[src/rtl/hash_pkg.sv]
// rtl/hash_pkg.sv - shared types for the hashtable pipeline
package hash_pkg;

  typedef enum logic {
    WB_INIT = 1'b0,
    WB_RUN  = 1'b1
  } wb_state_t;

endpackage

[src/rtl/hash_init_sweeper.sv]
// rtl/hash_init_sweeper.sv - memory sweep address counter with terminal-count flag
module hash_init_sweeper #(
  parameter int ADR_WIDTH = 2
) (
  input  logic                 clk,
  input  logic                 reset,
  input  logic                 i_step,
  output logic [ADR_WIDTH-1:0] o_adr,
  output logic                 o_tc
);

  logic [ADR_WIDTH-1:0] r_cnt;

  // Advance one address per step and wrap to 0 after the last address
  always_ff @(posedge clk or posedge reset) begin
    if (reset) begin
      r_cnt <= '0;
    end else if (i_step) begin
      r_cnt <= r_cnt + 1'b1;
    end
  end

  assign o_adr = r_cnt;
  assign o_tc  = &r_cnt;

endmodule

[src/rtl/hash_write_back_stage.sv]
// rtl/hash_write_back_stage.sv - hashtable write-back stage and forward bus; HASH_INIT_SWEEP_EN enables the reset sweep
module hash_write_back_stage
  import hash_pkg::*;
#(
  parameter int DATA_WIDTH           = 4,
  parameter int KEY_WIDTH            = 2,
  parameter int HASH_ADR_WIDTH       = 2,
  parameter int SHIFT_HASH_ADR_WIDTH = 2
) (
  input  logic                            clk,
  input  logic                            reset,
  input  logic                            clk_en,
  input  logic                            upd_req_i,
  output logic                            upd_ready_o,
  input  logic                            upd_write_i,
  input  logic [HASH_ADR_WIDTH-1:0]       upd_hash_adr_i,
  input  logic [KEY_WIDTH-1:0]            upd_key_i,
  input  logic [DATA_WIDTH-1:0]           upd_data_i,
  input  logic                            upd_valid_i,
  input  logic [SHIFT_HASH_ADR_WIDTH-1:0] upd_shift_adr_i,
  input  logic                            upd_shift_valid_i,
  output logic                            mem_we_o,
  output logic [HASH_ADR_WIDTH-1:0]       mem_adr_o,
  output logic [KEY_WIDTH-1:0]            mem_key_o,
  output logic [DATA_WIDTH-1:0]           mem_data_o,
  output logic                            mem_valid_o,
  output logic [SHIFT_HASH_ADR_WIDTH-1:0] mem_shift_adr_o,
  output logic                            mem_shift_valid_o,
  output logic [HASH_ADR_WIDTH-1:0]       forward_hash_adr_o,
  output logic [KEY_WIDTH-1:0]            forward_key_o,
  output logic [DATA_WIDTH-1:0]           forward_data_o,
  output logic                            forward_valid_o,
  output logic [SHIFT_HASH_ADR_WIDTH-1:0] forward_shift_hash_adr_o,
  output logic                            forward_shift_valid_o,
  output logic                            forward_updated_mem_o,
  output logic                            init_done_o
);

  logic [HASH_ADR_WIDTH-1:0]       r_adr;
  logic [KEY_WIDTH-1:0]            r_key;
  logic [DATA_WIDTH-1:0]           r_data;
  logic                            r_valid;
  logic [SHIFT_HASH_ADR_WIDTH-1:0] r_shift_adr;
  logic                            r_shift_valid;
  logic                            r_we;
  logic                            r_fwd_upd;

  logic                            w_ready;
  logic                            w_accept;
  logic                            w_sweep_step;
  logic [HASH_ADR_WIDTH-1:0]       w_sweep_adr;

`ifdef HASH_INIT_SWEEP_EN
  wb_state_t r_state;
  wb_state_t w_state_nxt;
  logic      r_sweep_last;
  logic      w_sweep_tc;

  hash_init_sweeper #(
    .ADR_WIDTH(HASH_ADR_WIDTH)
  ) u_sweeper (
    .clk    (clk),
    .reset  (reset),
    .i_step (w_sweep_step & clk_en),
    .o_adr  (w_sweep_adr),
    .o_tc   (w_sweep_tc)
  );

  // State register, frozen while the pipeline is stalled
  always_ff @(posedge clk or posedge reset) begin
    if (reset) begin
      r_state <= WB_INIT;
    end else if (clk_en) begin
      r_state <= w_state_nxt;
    end
  end

  // Sweep while in INIT; move to RUN on the edge that commits the last sweep write
  always_comb begin
    w_state_nxt  = r_state;
    w_sweep_step = 1'b0;
    case (r_state)
      WB_INIT: begin
        if (r_sweep_last) begin
          w_state_nxt = WB_RUN;
        end else begin
          w_sweep_step = 1'b1;
        end
      end
      WB_RUN:  w_state_nxt = WB_RUN;
      default: w_state_nxt = WB_INIT;
    endcase
  end

  // Flag that the terminal address is the one now presented to memory
  always_ff @(posedge clk or posedge reset) begin
    if (reset) begin
      r_sweep_last <= 1'b0;
    end else if (clk_en && w_sweep_step) begin
      r_sweep_last <= w_sweep_tc;
    end
  end

  assign w_ready = (r_state == WB_RUN);
`else
  logic r_ready;

  // No sweep: become ready on the first enabled edge after reset
  always_ff @(posedge clk or posedge reset) begin
    if (reset) begin
      r_ready <= 1'b0;
    end else if (clk_en) begin
      r_ready <= 1'b1;
    end
  end

  assign w_ready      = r_ready;
  assign w_sweep_step = 1'b0;
  assign w_sweep_adr  = '0;
`endif

  assign w_accept = upd_req_i & w_ready;

  // Output stage: one sweep write, one accepted request, or an idle cycle with fields held
  always_ff @(posedge clk or posedge reset) begin
    if (reset) begin
      r_adr         <= '0;
      r_key         <= '0;
      r_data        <= '0;
      r_valid       <= 1'b0;
      r_shift_adr   <= '0;
      r_shift_valid <= 1'b0;
      r_we          <= 1'b0;
      r_fwd_upd     <= 1'b0;
    end else if (clk_en) begin
      if (w_sweep_step) begin
        r_adr         <= w_sweep_adr;
        r_key         <= '0;
        r_data        <= '0;
        r_valid       <= 1'b0;
        r_shift_adr   <= '0;
        r_shift_valid <= 1'b0;
        r_we          <= 1'b1;
        r_fwd_upd     <= 1'b1;
      end else if (w_accept) begin
        r_adr         <= upd_hash_adr_i;
        r_key         <= upd_key_i;
        r_data        <= upd_data_i;
        r_valid       <= upd_valid_i;
        r_shift_adr   <= upd_shift_adr_i;
        r_shift_valid <= upd_shift_valid_i;
        r_we          <= upd_write_i;
        r_fwd_upd     <= upd_write_i;
      end else begin
        r_we          <= 1'b0;
        r_fwd_upd     <= 1'b0;
      end
    end
  end

  // A stalled cycle must not rewrite the held entry
  assign mem_we_o                 = r_we & clk_en;
  assign mem_adr_o                = r_adr;
  assign mem_key_o                = r_key;
  assign mem_data_o               = r_data;
  assign mem_valid_o              = r_valid;
  assign mem_shift_adr_o          = r_shift_adr;
  assign mem_shift_valid_o        = r_shift_valid;
  assign forward_hash_adr_o       = r_adr;
  assign forward_key_o            = r_key;
  assign forward_data_o           = r_data;
  assign forward_valid_o          = r_valid;
  assign forward_shift_hash_adr_o = r_shift_adr;
  assign forward_shift_valid_o    = r_shift_valid;
  assign forward_updated_mem_o    = r_fwd_upd;
  assign upd_ready_o              = w_ready;
  assign init_done_o              = w_ready;

endmodule

[config.mk]
export PLATFORM = asap7
export DESIGN_NAME = hash_write_back_stage
export DESIGN_NICKNAME = d
export VERILOG_FILES = /design/src/rtl/hash_pkg.sv /design/src/rtl/hash_init_sweeper.sv /design/src/rtl/hash_write_back_stage.sv
export SDC_FILE = /design/constraint.sdc
export NUM_CORES = 1
export LEC_CHECK = 0
export BUFFER_PORTS_ARGS = -buffer_cell BUFx2_ASAP7_75t_R
export CORE_ASPECT_RATIO = 2
export CORE_MARGIN = 1.2
export CORE_UTILIZATION = 34
export CORNER = BC
export DETAILED_ROUTE_END_ITERATION = 6
export SLEW_MARGIN = 20
export SYNTH_ARGS = -nofsm -noshare
export SYNTH_HDL_FRONTEND = slang
export SYNTH_SLANG_ARGS = --single-unit
[constraint.sdc]
# times in ps, capacitances in fF
create_clock -name clk -period 167 [get_ports clk]
set_input_delay 16.7 -clock clk [delete_from_list [all_inputs] [get_ports clk]]
set_output_delay 16.7 -clock clk [all_outputs]
set_load 2 [all_outputs]
# == Word-level counts from Yosys, hierarchy flattened ==
# Cells that the tools add are included.
# totals
regBits,14
out_inout_bits,28
inputBits,17
wordCells,12
# op_classes
mux,1
reduce_logical,1
bitwise_logic,2
# op_table
cell,count
$and A1 B1 Y1,2
$reduce_and A2 Y1,1
$mux W1,1

# == Logic depth before layout (Yosys ltp) ==
# Gate-level depths: netlist of run 1.
# depth
ltp_word,2
depth_mapped,4
ltp_nobuf,3

# == Least setup slack after synthesis of run 1 ==
# No wires, ideal clock.
# synth_path
path_type,register to register
start,register r_ready (netlist: init_done_o)
end,register r_data[1] (netlist: forward_data_o[1])
required_time_ps,152.0
t_arrival_ps,106.6
setup_ps,15.0
n_path_buf,1
stages_incl_launch_ff,4
period_less_slack_ps,121.6
path_slack_ps,45.4
path_cell_list,DFFASRHQNx1 -> OR3x2 -> BUFx6f -> AOI21x1
# synth_via
elab_chain_cells,2
# synth_lines
item,line,source
from (decl),hash_write_back_stage.sv:106,logic r_ready;
from (signal assigned),hash_write_back_stage.sv:111,r_ready <= 1'b0;
from (signal assigned),hash_write_back_stage.sv:113,r_ready <= 1'b1;
$and A1 B1 Y1,hash_write_back_stage.sv:122,assign w_accept = upd_req_i & w_ready;
$reduce_and A2 Y1 (no source line),--,
to (signal assigned),hash_write_back_stage.sv:148,r_data <= upd_data_i;
to (decl),hash_write_back_stage.sv:41,logic [DATA_WIDTH-1:0] r_data;
# Every way passes these cells.
# A chain may end at the register's enable or synchronous reset.

# == Worst setup path in the final report of run 1 ==
# layout_path
start,register r_ready (netlist: init_done_o)
end,output upd_ready_o
# layout_lines
item,line,source
to (decl),hash_write_back_stage.sv:14,"output logic upd_ready_o,"
# No word-level cell between the ends.

==> results of run 1 <==
worst max path at each step:
stage	slack, ps	to	cells after the start
5_1_grt	14	upd_ready_o	2
3_3_place_gp	38	forward_shift_valid_o$_DFFE_PP0P_	4
6_report	18	upd_ready_o	2
4_1_cts	17	upd_ready_o	2
2_1_floorplan	45	forward_data_o[1]$_DFFE_PP0P_	3
3_5_place_dp	35	forward_hash_adr_o[0]$_DFFE_PP0P_	4
cell type report:
cell class	instances	area (µm²)	share of cell area, %
Clock buffer	4	0.394	2.52
Inverter	29	1.30	8.32
Multi-Input combinational cell	29	3.09	19.8
Sequential cell	14	5.31	34.0
Tap cell	58	1.69	10.8
Tie cell	14	0.612	3.93
Timing Repair Buffer	44	3.21	20.6
Yosys cell counts:
cell,n
AND2x2,1
AND4x1,13
AO21x1,1
AOI21x1,12
BUFx2,15
BUFx3,1
BUFx6f,1
DFFASRHQNx1,14
INVx1,27
INVx2,2
NAND2x1,1
OR3x2,1
TIEHIx1,1
flip-flops by register name, indices dropped and copies added (netlist names):
signal                    flops
forward_data_o                4
forward_key_o                 2
forward_valid_o               1
forward_hash_adr_o            2
forward_shift_valid_o         1
init_done_o                   1
forward_shift_hash_adr_o      2
r_we                          1
critical path, cell delays in order, from the launching register on:
cell	delay, ps
DFFASRHQNx1	52
INVx2	25
BUFx2	22
cell families after synthesis:
| kind of cell | share of synthesized area [%] |
|---|---|
| AO/OA/AOI/OAI | 13.4 |
| flip-flops | 48.0 |
| other | 0.395 |
| AND/OR/NAND/NOR | 14.5 |
| buffers and inverters | 23.7 |
stage by stage:
stage	setup slack, ps	cell area [µm²]	hold WS (ps)	power [µW]
after global routing	13.6	15.6	2.66	339
after floorplan	45.4	11.6	16.4	209
final	18.0	15.6	1.58	327
after detailed placement	35.4	15.2	37.3	240
after global placement	37.7	15.2	37.1	239
after CTS	17.5	15.6	1.74	331
report_power, final:
group | total [µW] | internal [µW] | leakage, µW | switching [µW]
combinational | 97.4 | 44.0 | 0.00496 | 53.4
clock | 92.0 | 51.0 | 0.000283 | 41.0
sequential | 138 | 127 | 0.00172 | 11.5
total | 327 | 222 | 0.00696 | 106
routing by layer:
layer	track usage, %	wire length (µm)
M7	0	0
M6	0	0
M5	3.07	20
M4	2.05	22
M3	9.12	114
M2	7.41	72
==> run_results.csv, run 1 <==
group,metric,value,unit
timing,fin_tns_setup,0,ps
logic_synthesis,synth-seq-cells,14,
global_route,overflow,0,
cells_and_area,layout_commonest_cell,"BUFx2",
cts,post_cts_resize_count,0,
timing,relSlewSlack,73.6,%
cts,cts_tree,"built",
setup_path,endpoint_kind,"primary output",
floorplan,top_level_ports,45,
cts,numCtsBuffers,3,
timing,hold_violations,0,
logic_synthesis,post-synth-top-area-fraction,48.0,%
pwr,p_leak,0.00696,µW
cts,cts_setup_buffers,0,
timing,period_needed,149,ps
setup_path,cp.arrival,132,ps
cells_and_area,layout_common_cells,"BUFx2 (47), INVx1 (27), DFFASRHQNx1 (14), TIEHIx1 (14), AND4x1 (13)",
drt,first_pass_iters,3,
setup_path,r2r_cells,2,
timing,fin_crit_sh,89.2,%
cells_and_area,drive_gt1_share,38.8,%
timing,setup_violations,0,
cells_and_area,area_delta_synth_final,41.0,%
pwr,power.density,21000,nW/µm²
cells_and_area,num-fill-cells,201,
cts,clock_latency,31,ps
setup_path,r2r_end,"forward_shift_valid_o$_DFFE_PP0P_",
logic_synthesis,syn_area,11.1,µm²
place,dp_hpwl,196,µm
cells_and_area,fin_cells,192,
setup_path,startpoint_type,"flip-flop",
setup_path,cp_max_fo,15,
logic_synthesis,ys_warn_count,1,
timing,worst_slew_pin_slew,84.5,ps
timing,rsz0062_at_grt,"no",
logic_synthesis,synth_cells,90,
logic_synthesis,seq_area_frac_synth,48.0,%
setup_path,r2r-start,"init_done_o$_DFFE_PP0P_",
drt,drt_iter0_markers,16,
run,drv_cap,0,
setup_path,crit_required,150,ps
floorplan,core,30.9,µm²
cts,cts_buffer_depth,2,
global_route,grt_pass1_vias,947,
setup_path,ff2ff_setup_slack,37,ps
cts,clockRootBuffer,"BUFx2",
floorplan,num_rows,29,
timing,fmax,6710,MHz
drt,drtAntennaViolNets,0,
cells_and_area,post-route-util,50.5,%
pwr,ir_worst_vdd,4.82,mV
setup_path,cp-startpoint,"init_done_o$_DFFE_PP0P_",
setup_path,crit_type,"flip-flop to primary output",
cells_and_area,antenna_cells,0,
cts,cts_sinks,14,
cts,clk_pin_slew,19,ps
logic_synthesis,netlist-cell-type-count,13,
drt,drc_errors,0,
timing,slew_viol_final,0,
place,gpl.final_weighted_congestion,0.479,
floorplan,dieArea,67.4,µm²
global_route,grt_pass1_wl,380,µm
cells_and_area,nets,152,
status,outcome,"complete, no violations",
global_route,grt_usage,4.42,%
logic_synthesis,synth_top_area_cell,"DFFASRHQNx1",
place,dp_cells,188,
cts,htreeDepth,1,
drt,num_vias,858,
drt,viasPerCell,4.47,
min_path,min-delay-path-class,"primary input to async pin",
floorplan,initial_core_util,35.9,%
cts,hold_buffers,0,
drt,wire_per_inst,1.19,µm
logic_synthesis,synth.avg_cell_area,0.123,µm²
drt,drt_wl_total,229,µm
floorplan,dieHeight,10.5,µm
logic_synthesis,synth.area.top_cells,"DFFASRHQNx1 (48%), AOI21x1 (13%), AND4x1 (12%), INVx1 (11%), BUFx2 (9.9%)",
global_route,grt_start_max_net_pins,16,
floorplan,dieWidth,6.43,µm
timing,clock_skew,1.57,ps
place,io_buffer_count,44,
Note: power is estimated with default switching activity, not from simulation.
==> inputs of run 2 (changes only) <==
--- a/config.mk
+++ b/config.mk
@@ -5,6 +5,7 @@
 export SDC_FILE = /design/constraint.sdc
 export NUM_CORES = 1
 export LEC_CHECK = 0
+export ABC_AREA = 1
 export BUFFER_PORTS_ARGS = -buffer_cell BUFx2_ASAP7_75t_R
 export CORE_ASPECT_RATIO = 2
 export CORE_MARGIN = 1.2
==> constraint.sdc (replaced) <==
# times in ps, capacitances in fF
create_clock -name clk -period 150 [get_ports clk]
set_input_delay 15 -clock clk [delete_from_list [all_inputs] [get_ports clk]]
set_output_delay 15 -clock clk [all_outputs]
set_load 2 [all_outputs]
==> run 2 against run 1 <==
Clock skew decreased by 0.23 ps. Sequential power hardly changed. Wire length increased by 2.2%. Largest power group unchanged. Critical endpoint unchanged. Global-route usage rose by 0.065 points. Die area is 5.0% higher.
==> run_results.csv, run 2 <==
group,metric,value,unit
setup_path,ff2ff_setup_slack,27,ps
status,outcome,"complete, no violations",
timing,fin_crit_sh,86.7,%
cells_and_area,largest_reg_flops,4,
setup_path,cp_slowest_cell,"DFFASRHQNx1",
timing,setup_violations,0,
floorplan,num_rows,30,
place,gpl.final_weighted_congestion,0.467,
setup_path,cp_max_fo,3,
cts,cts_tree,"built",
logic_synthesis,post-synth-top-area-fraction,44.7,%
logic_synthesis,synth_top_area_cell,"DFFASRHQNx1",
drt,viasPerCell,4.19,
global_route,grt_pass1_vias,939,
global_route,grt_start_max_net_pins,15,
logic_synthesis,ys_warn_count,1,
timing,relSlewSlack,72.9,%
min_path,min-delay-path-class,"primary input to async pin",
cts,clockRootBuffer,"BUFx2",
run,drv_cap,0,
logic_synthesis,synth-main-ff-cell,"DFFASRHQNx1",
cells_and_area,antenna_cells,0,
global_route,overflow,0,
cts,cts_buffer_depth,2,
cts,clk_pin_slew,18,ps
cts,cts_sinks,14,
pwr,power.density,21500,nW/µm²
timing,hold_violations,0,
logic_synthesis,syn_area,11.9,µm²
pwr,p_leak,0.00709,µW
logic_synthesis,yosys-top-cells-count,"INVx1 (28), OAI21x1 (25), DFFASRHQNx1 (14), BUFx2 (13), NAND2x1 (2)",
setup_path,startpoint_type,"flip-flop",
cts,numCtsBuffers,3,
cts,hold_buffers,13,
logic_synthesis,yosysMostFrequentCell,"INVx1",
logic_synthesis,synth.area.top_cells,"DFFASRHQNx1 (45%), OAI21x1 (25%), INVx1 (10%), BUFx2 (8.0%), NAND3x2 (2.5%)",
cts,clock_latency,31,ps
logic_synthesis,seq_area_frac_synth,44.7,%
global_route,grt_usage,4.48,%
cells_and_area,fin_cells,209,
logic_synthesis,synth_comb_area_leader,"compound AO/OA/AOI/OAI gates",
logic_synthesis,synthAdderAreaFrac,0,%
floorplan,dieWidth,6.58,µm
logic_synthesis,synth_cells,91,
setup_path,crit_required,135,ps
drt,drc_errors,0,
setup_path,r2r_cells,3,
logic_synthesis,synth_xor_area_share,0,%
logic_synthesis,synth-compound-area-share,24.6,%
timing,fin_tns_setup,0,ps
setup_path,r2r-start,"init_done_o$_DFFE_PP0P_",
logic_synthesis,synth-simple-area-share,5.90,%
cells_and_area,layout_commonest_cell,"BUFx2",
cts,cts_setup_buffers,0,
setup_path,critPathMaxStageDelay,56,ps
timing,slew_viol_final,0,
timing,period_needed,130,ps
drt,first_pass_iters,2,
setup_path,crit_type,"flip-flop to primary output",
place,dp_hpwl,198,µm
logic_synthesis,synth.avg_cell_area,0.130,µm²
floorplan,dieHeight,10.8,µm
timing,worst_slew_pin_slew,86.6,ps
drt,drtAntennaViolNets,0,
logic_synthesis,netlist-cell-type-count,14,
place,dp_cells,192,
cells_and_area,layout_common_cells,"BUFx2 (60), INVx1 (28), OAI21x1 (25)",
cells_and_area,num-fill-cells,210,
pwr,ir_worst_vdd,4.84,mV
logic_synthesis,synth-seq-cells,14,
place,io_buffer_count,44,
drt,drt_iter0_markers,1,
floorplan,dieArea,70.7,µm²
setup_path,cp.arrival,115,ps
setup_path,endpoint_kind,"primary output",
drt,wire_per_inst,1.12,µm
cts,post_cts_resize_count,0,
floorplan,top_level_ports,45,
cells_and_area,area_delta_synth_final,45.5,%
cts,htreeDepth,1,
timing,clock_skew,1.34,ps
setup_path,r2r_end,"forward_key_o[0]$_DFFE_PP0P_",
global_route,grt_pass1_wl,396,µm
drt,num_vias,875,
cells_and_area,drive_gt1_share,43.6,%
timing,fmax,7690,MHz
logic_synthesis,synthArstFlopShare,100,%
timing,rsz0062_at_grt,"no",
setup_path,crit_path_cell_trace,"INVx6, BUFx2",
drt,drt_wl_total,234,µm
floorplan,initial_core_util,35.7,%
cells_and_area,nets,167,
floorplan,core,33.2,µm²
run 2: stage by stage:
stage               util, %  instance area (µm²)  total power (µW)  setup WS, ps  hold slack (ps)
finish                 51.9                 17.3               372          19.9            0.762
global route           51.9                 17.3               387          16.4             1.72
CTS                    51.9                 17.3               376          19.1            0.576
detailed placement     47.9                 15.9               267          27.9             28.2
global placement       47.9                 15.9               266          29.5             27.8
floorplan                 -                 12.4               233          33.2             15.7
run 2: final cells by class:
type                       instances  area (µm²)  area share [%]
timing repair buffer              58        4.24            24.6
sequential                        14        5.31            30.7
multi-input combinational         30        3.62            20.9
clock buffer                       4       0.394            2.28
tie                               14       0.612            3.55
inverter                          29        1.34            7.77
tap                               60        1.75            10.1
run 2: where the power goes:
part | switching [µW] | internal [µW]
Clock | 45.5 | 56.8
Combinational | 78.6 | 55.8
Sequential | 4.81 | 130
run 2: how the worst max path moves through the flow:
stage / from / end / depth (start not counted)
CTS: init_done_o$_DFFE_PP0P_ / init_done_o / 2
global route: init_done_o$_DFFE_PP0P_ / upd_ready_o / 2
global placement: init_done_o$_DFFE_PP0P_ / forward_key_o[1]$_DFFE_PP0P_ / 3
finish: init_done_o$_DFFE_PP0P_ / upd_ready_o / 2
floorplan: init_done_o$_DFFE_PP0P_ / forward_data_o[1]$_DFFE_PP0P_ / 5
detailed placement: init_done_o$_DFFE_PP0P_ / forward_data_o[3]$_DFFE_PP0P_ / 3
run 2: metal layers:
metal | wire length, µm | vias to the layer above | share of wire, % | global-route usage [%]
M3 | 116 | 52 | 50 | 8.92
M4 | 18 | 30 | 7.7 | 1.88
M1 | - | 352 | - | -
M7 | 0 | - | 0 | 0
M6 | 0 | 0 | 0 | 0
M5 | 23 | 0 | 9.8 | 2.89
M2 | 75 | 441 | 32 | 8.29
run 2: cells by family (layout without fill, tap and decap cells):
| logic type | after synthesis | count (layout) |
|---|---|---|
| compound gates | 25 | 25 |
| simple gates | 5 | 5 |
| buf+inv | 46 | 91 |
| flops | 14 | 14 |
| other cells | 1 | 14 |
run 2: worst max-delay path: cells and delay by family (launching register included):
family                 cells  cell delay [ps]
buffers and inverters      2               27
DFF                        1               56
==> inputs of run 3 (changes only) <==
--- a/config.mk
+++ b/config.mk
@@ -7,11 +7,11 @@
 export LEC_CHECK = 0
 export ABC_AREA = 1
 export BUFFER_PORTS_ARGS = -buffer_cell BUFx2_ASAP7_75t_R
-export CORE_ASPECT_RATIO = 2
 export CORE_MARGIN = 1.2
-export CORE_UTILIZATION = 34
+export CORE_UTILIZATION = 47
 export CORNER = BC
 export DETAILED_ROUTE_END_ITERATION = 6
+export PLACE_DENSITY = 0.8
 export SLEW_MARGIN = 20
 export SYNTH_ARGS = -nofsm -noshare
 export SYNTH_HDL_FRONTEND = slang
==> run 3 against run 2 <==
Wire length is 4.7% lower. Global-route usage rose by 1.1 points. Non-clock buffer count did not move. Critical endpoint unchanged. Via count grew 1.0%.
==> run_results.csv, run 3 (same netlist as run 2, synthesis figures left out) <==
group,metric,value,unit
status,outcome,"complete, no violations",
floorplan,dieWidth,7.43,µm
place,dp_cells,168,
cells_and_area,layout_commonest_cell,"BUFx2",
place,dp_hpwl,184,µm
cells_and_area,num-fill-cells,162,
cells_and_area,multi_input_area,3.62,µm²
floorplan,dieHeight,7.43,µm
cts,cts_sinks,14,
setup_path,cp_max_fo,3,
cts,post_cts_resize_count,0,
drt,drt_iter0_markers,21,
setup_path,critPathBufInv,2,
pwr,power.density,20700,nW/µm²
timing,setup_violations,0,
cts,htreeDepth,1,
setup_path,r2r-start,"init_done_o$_DFFE_PP0P_",
place,gpl.final_weighted_congestion,0.461,
cts,numCtsBuffers,3,
timing,slew_viol_final,0,
timing,period_needed,130,ps
cells_and_area,antenna_cells,0,
min_path,min-delay-path-class,"primary input to async pin",
setup_path,ff2ff_setup_slack,26,ps
drt,drt_wl_total,223,µm
setup_path,cp.arrival,115,ps
cts,clockRootBuffer,"BUFx2",
drt,drt-m2-wl,64,µm
cts,clock_latency,30,ps
drt,dr_wl_m3,114,µm
cells_and_area,fin_cells,184,
setup_path,crit_type,"flip-flop to primary output",
floorplan,dieArea,55.1,µm²
pwr,seqPwrFrac,39.9,%
pwr,power_frac_clock,20.6,%
timing,hold_violations,0,
setup_path,critPathMaxStageDelay,56,ps
cts,cts_tree,"built",
run,drv_cap,0,
drt,num_vias,884,
drt,routed-wl-m4,18,µm
pwr,p_int,213,µW
pwr,pwr-share-comb,39.5,%
pwr,sw_frac_of_total,37.1,%
timing,fin_tns_setup,0,ps
cells_and_area,largest_reg_flops,4,
setup_path,crit_required,135,ps
setup_path,path_delay_family,"flip-flops",
floorplan,num_rows,18,
cells_and_area,area_delta_synth_final,38.1,%
global_route,grt_usage,5.56,%
drt,drtAntennaViolNets,0,
setup_path,crit_path_cell_trace,"INVx6, BUFx2",
timing,relSlewSlack,73.3,%
floorplan,top_level_ports,45,
cells_and_area,nets,167,
cells_and_area,register_area,5.31,µm²
setup_path,r2r_cells,3,
cells_and_area,layout_common_cells,"BUFx2 (60), INVx1 (28), OAI21x1 (25)",
pwr,p_leak,0.00694,µW
setup_path,r2r_end,"forward_data_o[1]$_DFFE_PP0P_",
floorplan,initial_core_util,49.2,%
drt,drc_errors,0,
timing,worst_slew_pin_slew,85.6,ps
cells_and_area,drive_gt1_share,43.2,%
global_route,grt_start_max_net_pins,15,
setup_path,endpoint_kind,"primary output",
setup_path,cp_slowest_cell,"DFFASRHQNx1",
timing,fin_crit_sh,86.5,%
floorplan,core,24.1,µm²
global_route,grt_pass1_vias,957,
timing,clock_skew,1.48,ps
cts,clk_pin_slew,17,ps
setup_path,startpoint_type,"flip-flop",
global_route,grt_pass1_wl,405,µm
drt,viasPerCell,4.80,
drt,wire_per_inst,1.21,µm
global_route,overflow,0,
setup_path,cp-startpoint,"init_done_o$_DFFE_PP0P_",
cts,cts_buffer_depth,2,
timing,fmax,7710,MHz
timing,rsz0062_at_grt,"no",
pwr,ir_worst_vdd,7.73,mV
pwr,p_switching,126,µW
place,io_buffer_count,44,
drt,first_pass_iters,3,
==> run 3: changes by cell type in the layout (fill, tap and decap cells not counted) <==
| cell | delta |
|---|---|
| BUFx8 | -1 |
==> run 3: layer usage <==
layer | vias to the layer above | track usage, % | share of wire [%]
M7 | - | 0 | 0
M1 | 351 | - | -
M6 | 0 | 0 | 0
M4 | 34 | 2.82 | 8.1
M5 | 0 | 3.86 | 12
M3 | 50 | 11.5 | 51
M2 | 449 | 9.17 | 29
==> run 3: worst max-delay path by stage <==
| stage | to | depth (start not counted) |
|---|---|---|
| 2_1_floorplan | forward_data_o[1]$_DFFE_PP0P_ | 5 |
| 3_3_place_gp | forward_hash_adr_o[1]$_DFFE_PP0P_ | 3 |
| 3_5_place_dp | forward_hash_adr_o[1]$_DFFE_PP0P_ | 3 |
| 4_1_cts | upd_ready_o | 2 |
| 5_1_grt | upd_ready_o | 2 |
| 6_report | upd_ready_o | 2 |
==> run 3: area by class of cell <==
class | instances | area share, %
multi-input combinational | 30 | 22.1
timing repair buffer | 58 | 25.9
sequential | 14 | 32.4
tie | 14 | 3.74
tap | 36 | 6.41
inverter | 29 | 8.19
clock buffer | 3 | 1.33
==> run 3: metrics by stage <==
| stage | instance area, µm² | utilization [%] | power (µW) | setup slack, ps | hold slack (ps) |
|---|---|---|---|---|---|
| 4_1_cts | 16.4 | 67.9 | 342 | 19.7 | 0.994 |
| 2_1_floorplan | 12.4 | - | 233 | 33.2 | 15.7 |
| 3_3_place_gp | 15.2 | 63.0 | 265 | 30.4 | 27.8 |
| 5_1_grt | 16.4 | 67.9 | 354 | 15.7 | 1.80 |
| 6_report | 16.4 | 67.9 | 339 | 20.3 | 0.894 |
| 3_5_place_dp | 15.2 | 63.0 | 267 | 28.8 | 28.2 |
==> run 3: power by group through the flow <==
stage | combinational, µW | sequential [µW] | clock [µW]
3_5_place_dp | 128 | 139 | 0
2_1_floorplan | 95.2 | 138 | 0
5_1_grt | 143 | 136 | 75.4
6_report | 134 | 135 | 69.8
3_3_place_gp | 127 | 138 | 0
4_1_cts | 136 | 136 | 70.3
==> run 3: worst register-to-register path, stage delays in order, from the launching register on <==
cell and delay (ps):
DFFASRHQNx1 56, BUFx3 35, OAI21x1 18, OAI21x1 10
==> run 3: repair_timing <==
item / 4_1_cts / 5_1_grt
hold buffers: 13 / 0
setup buffers: 0 / 0
endpoints found under the hold margin: 13 / 0
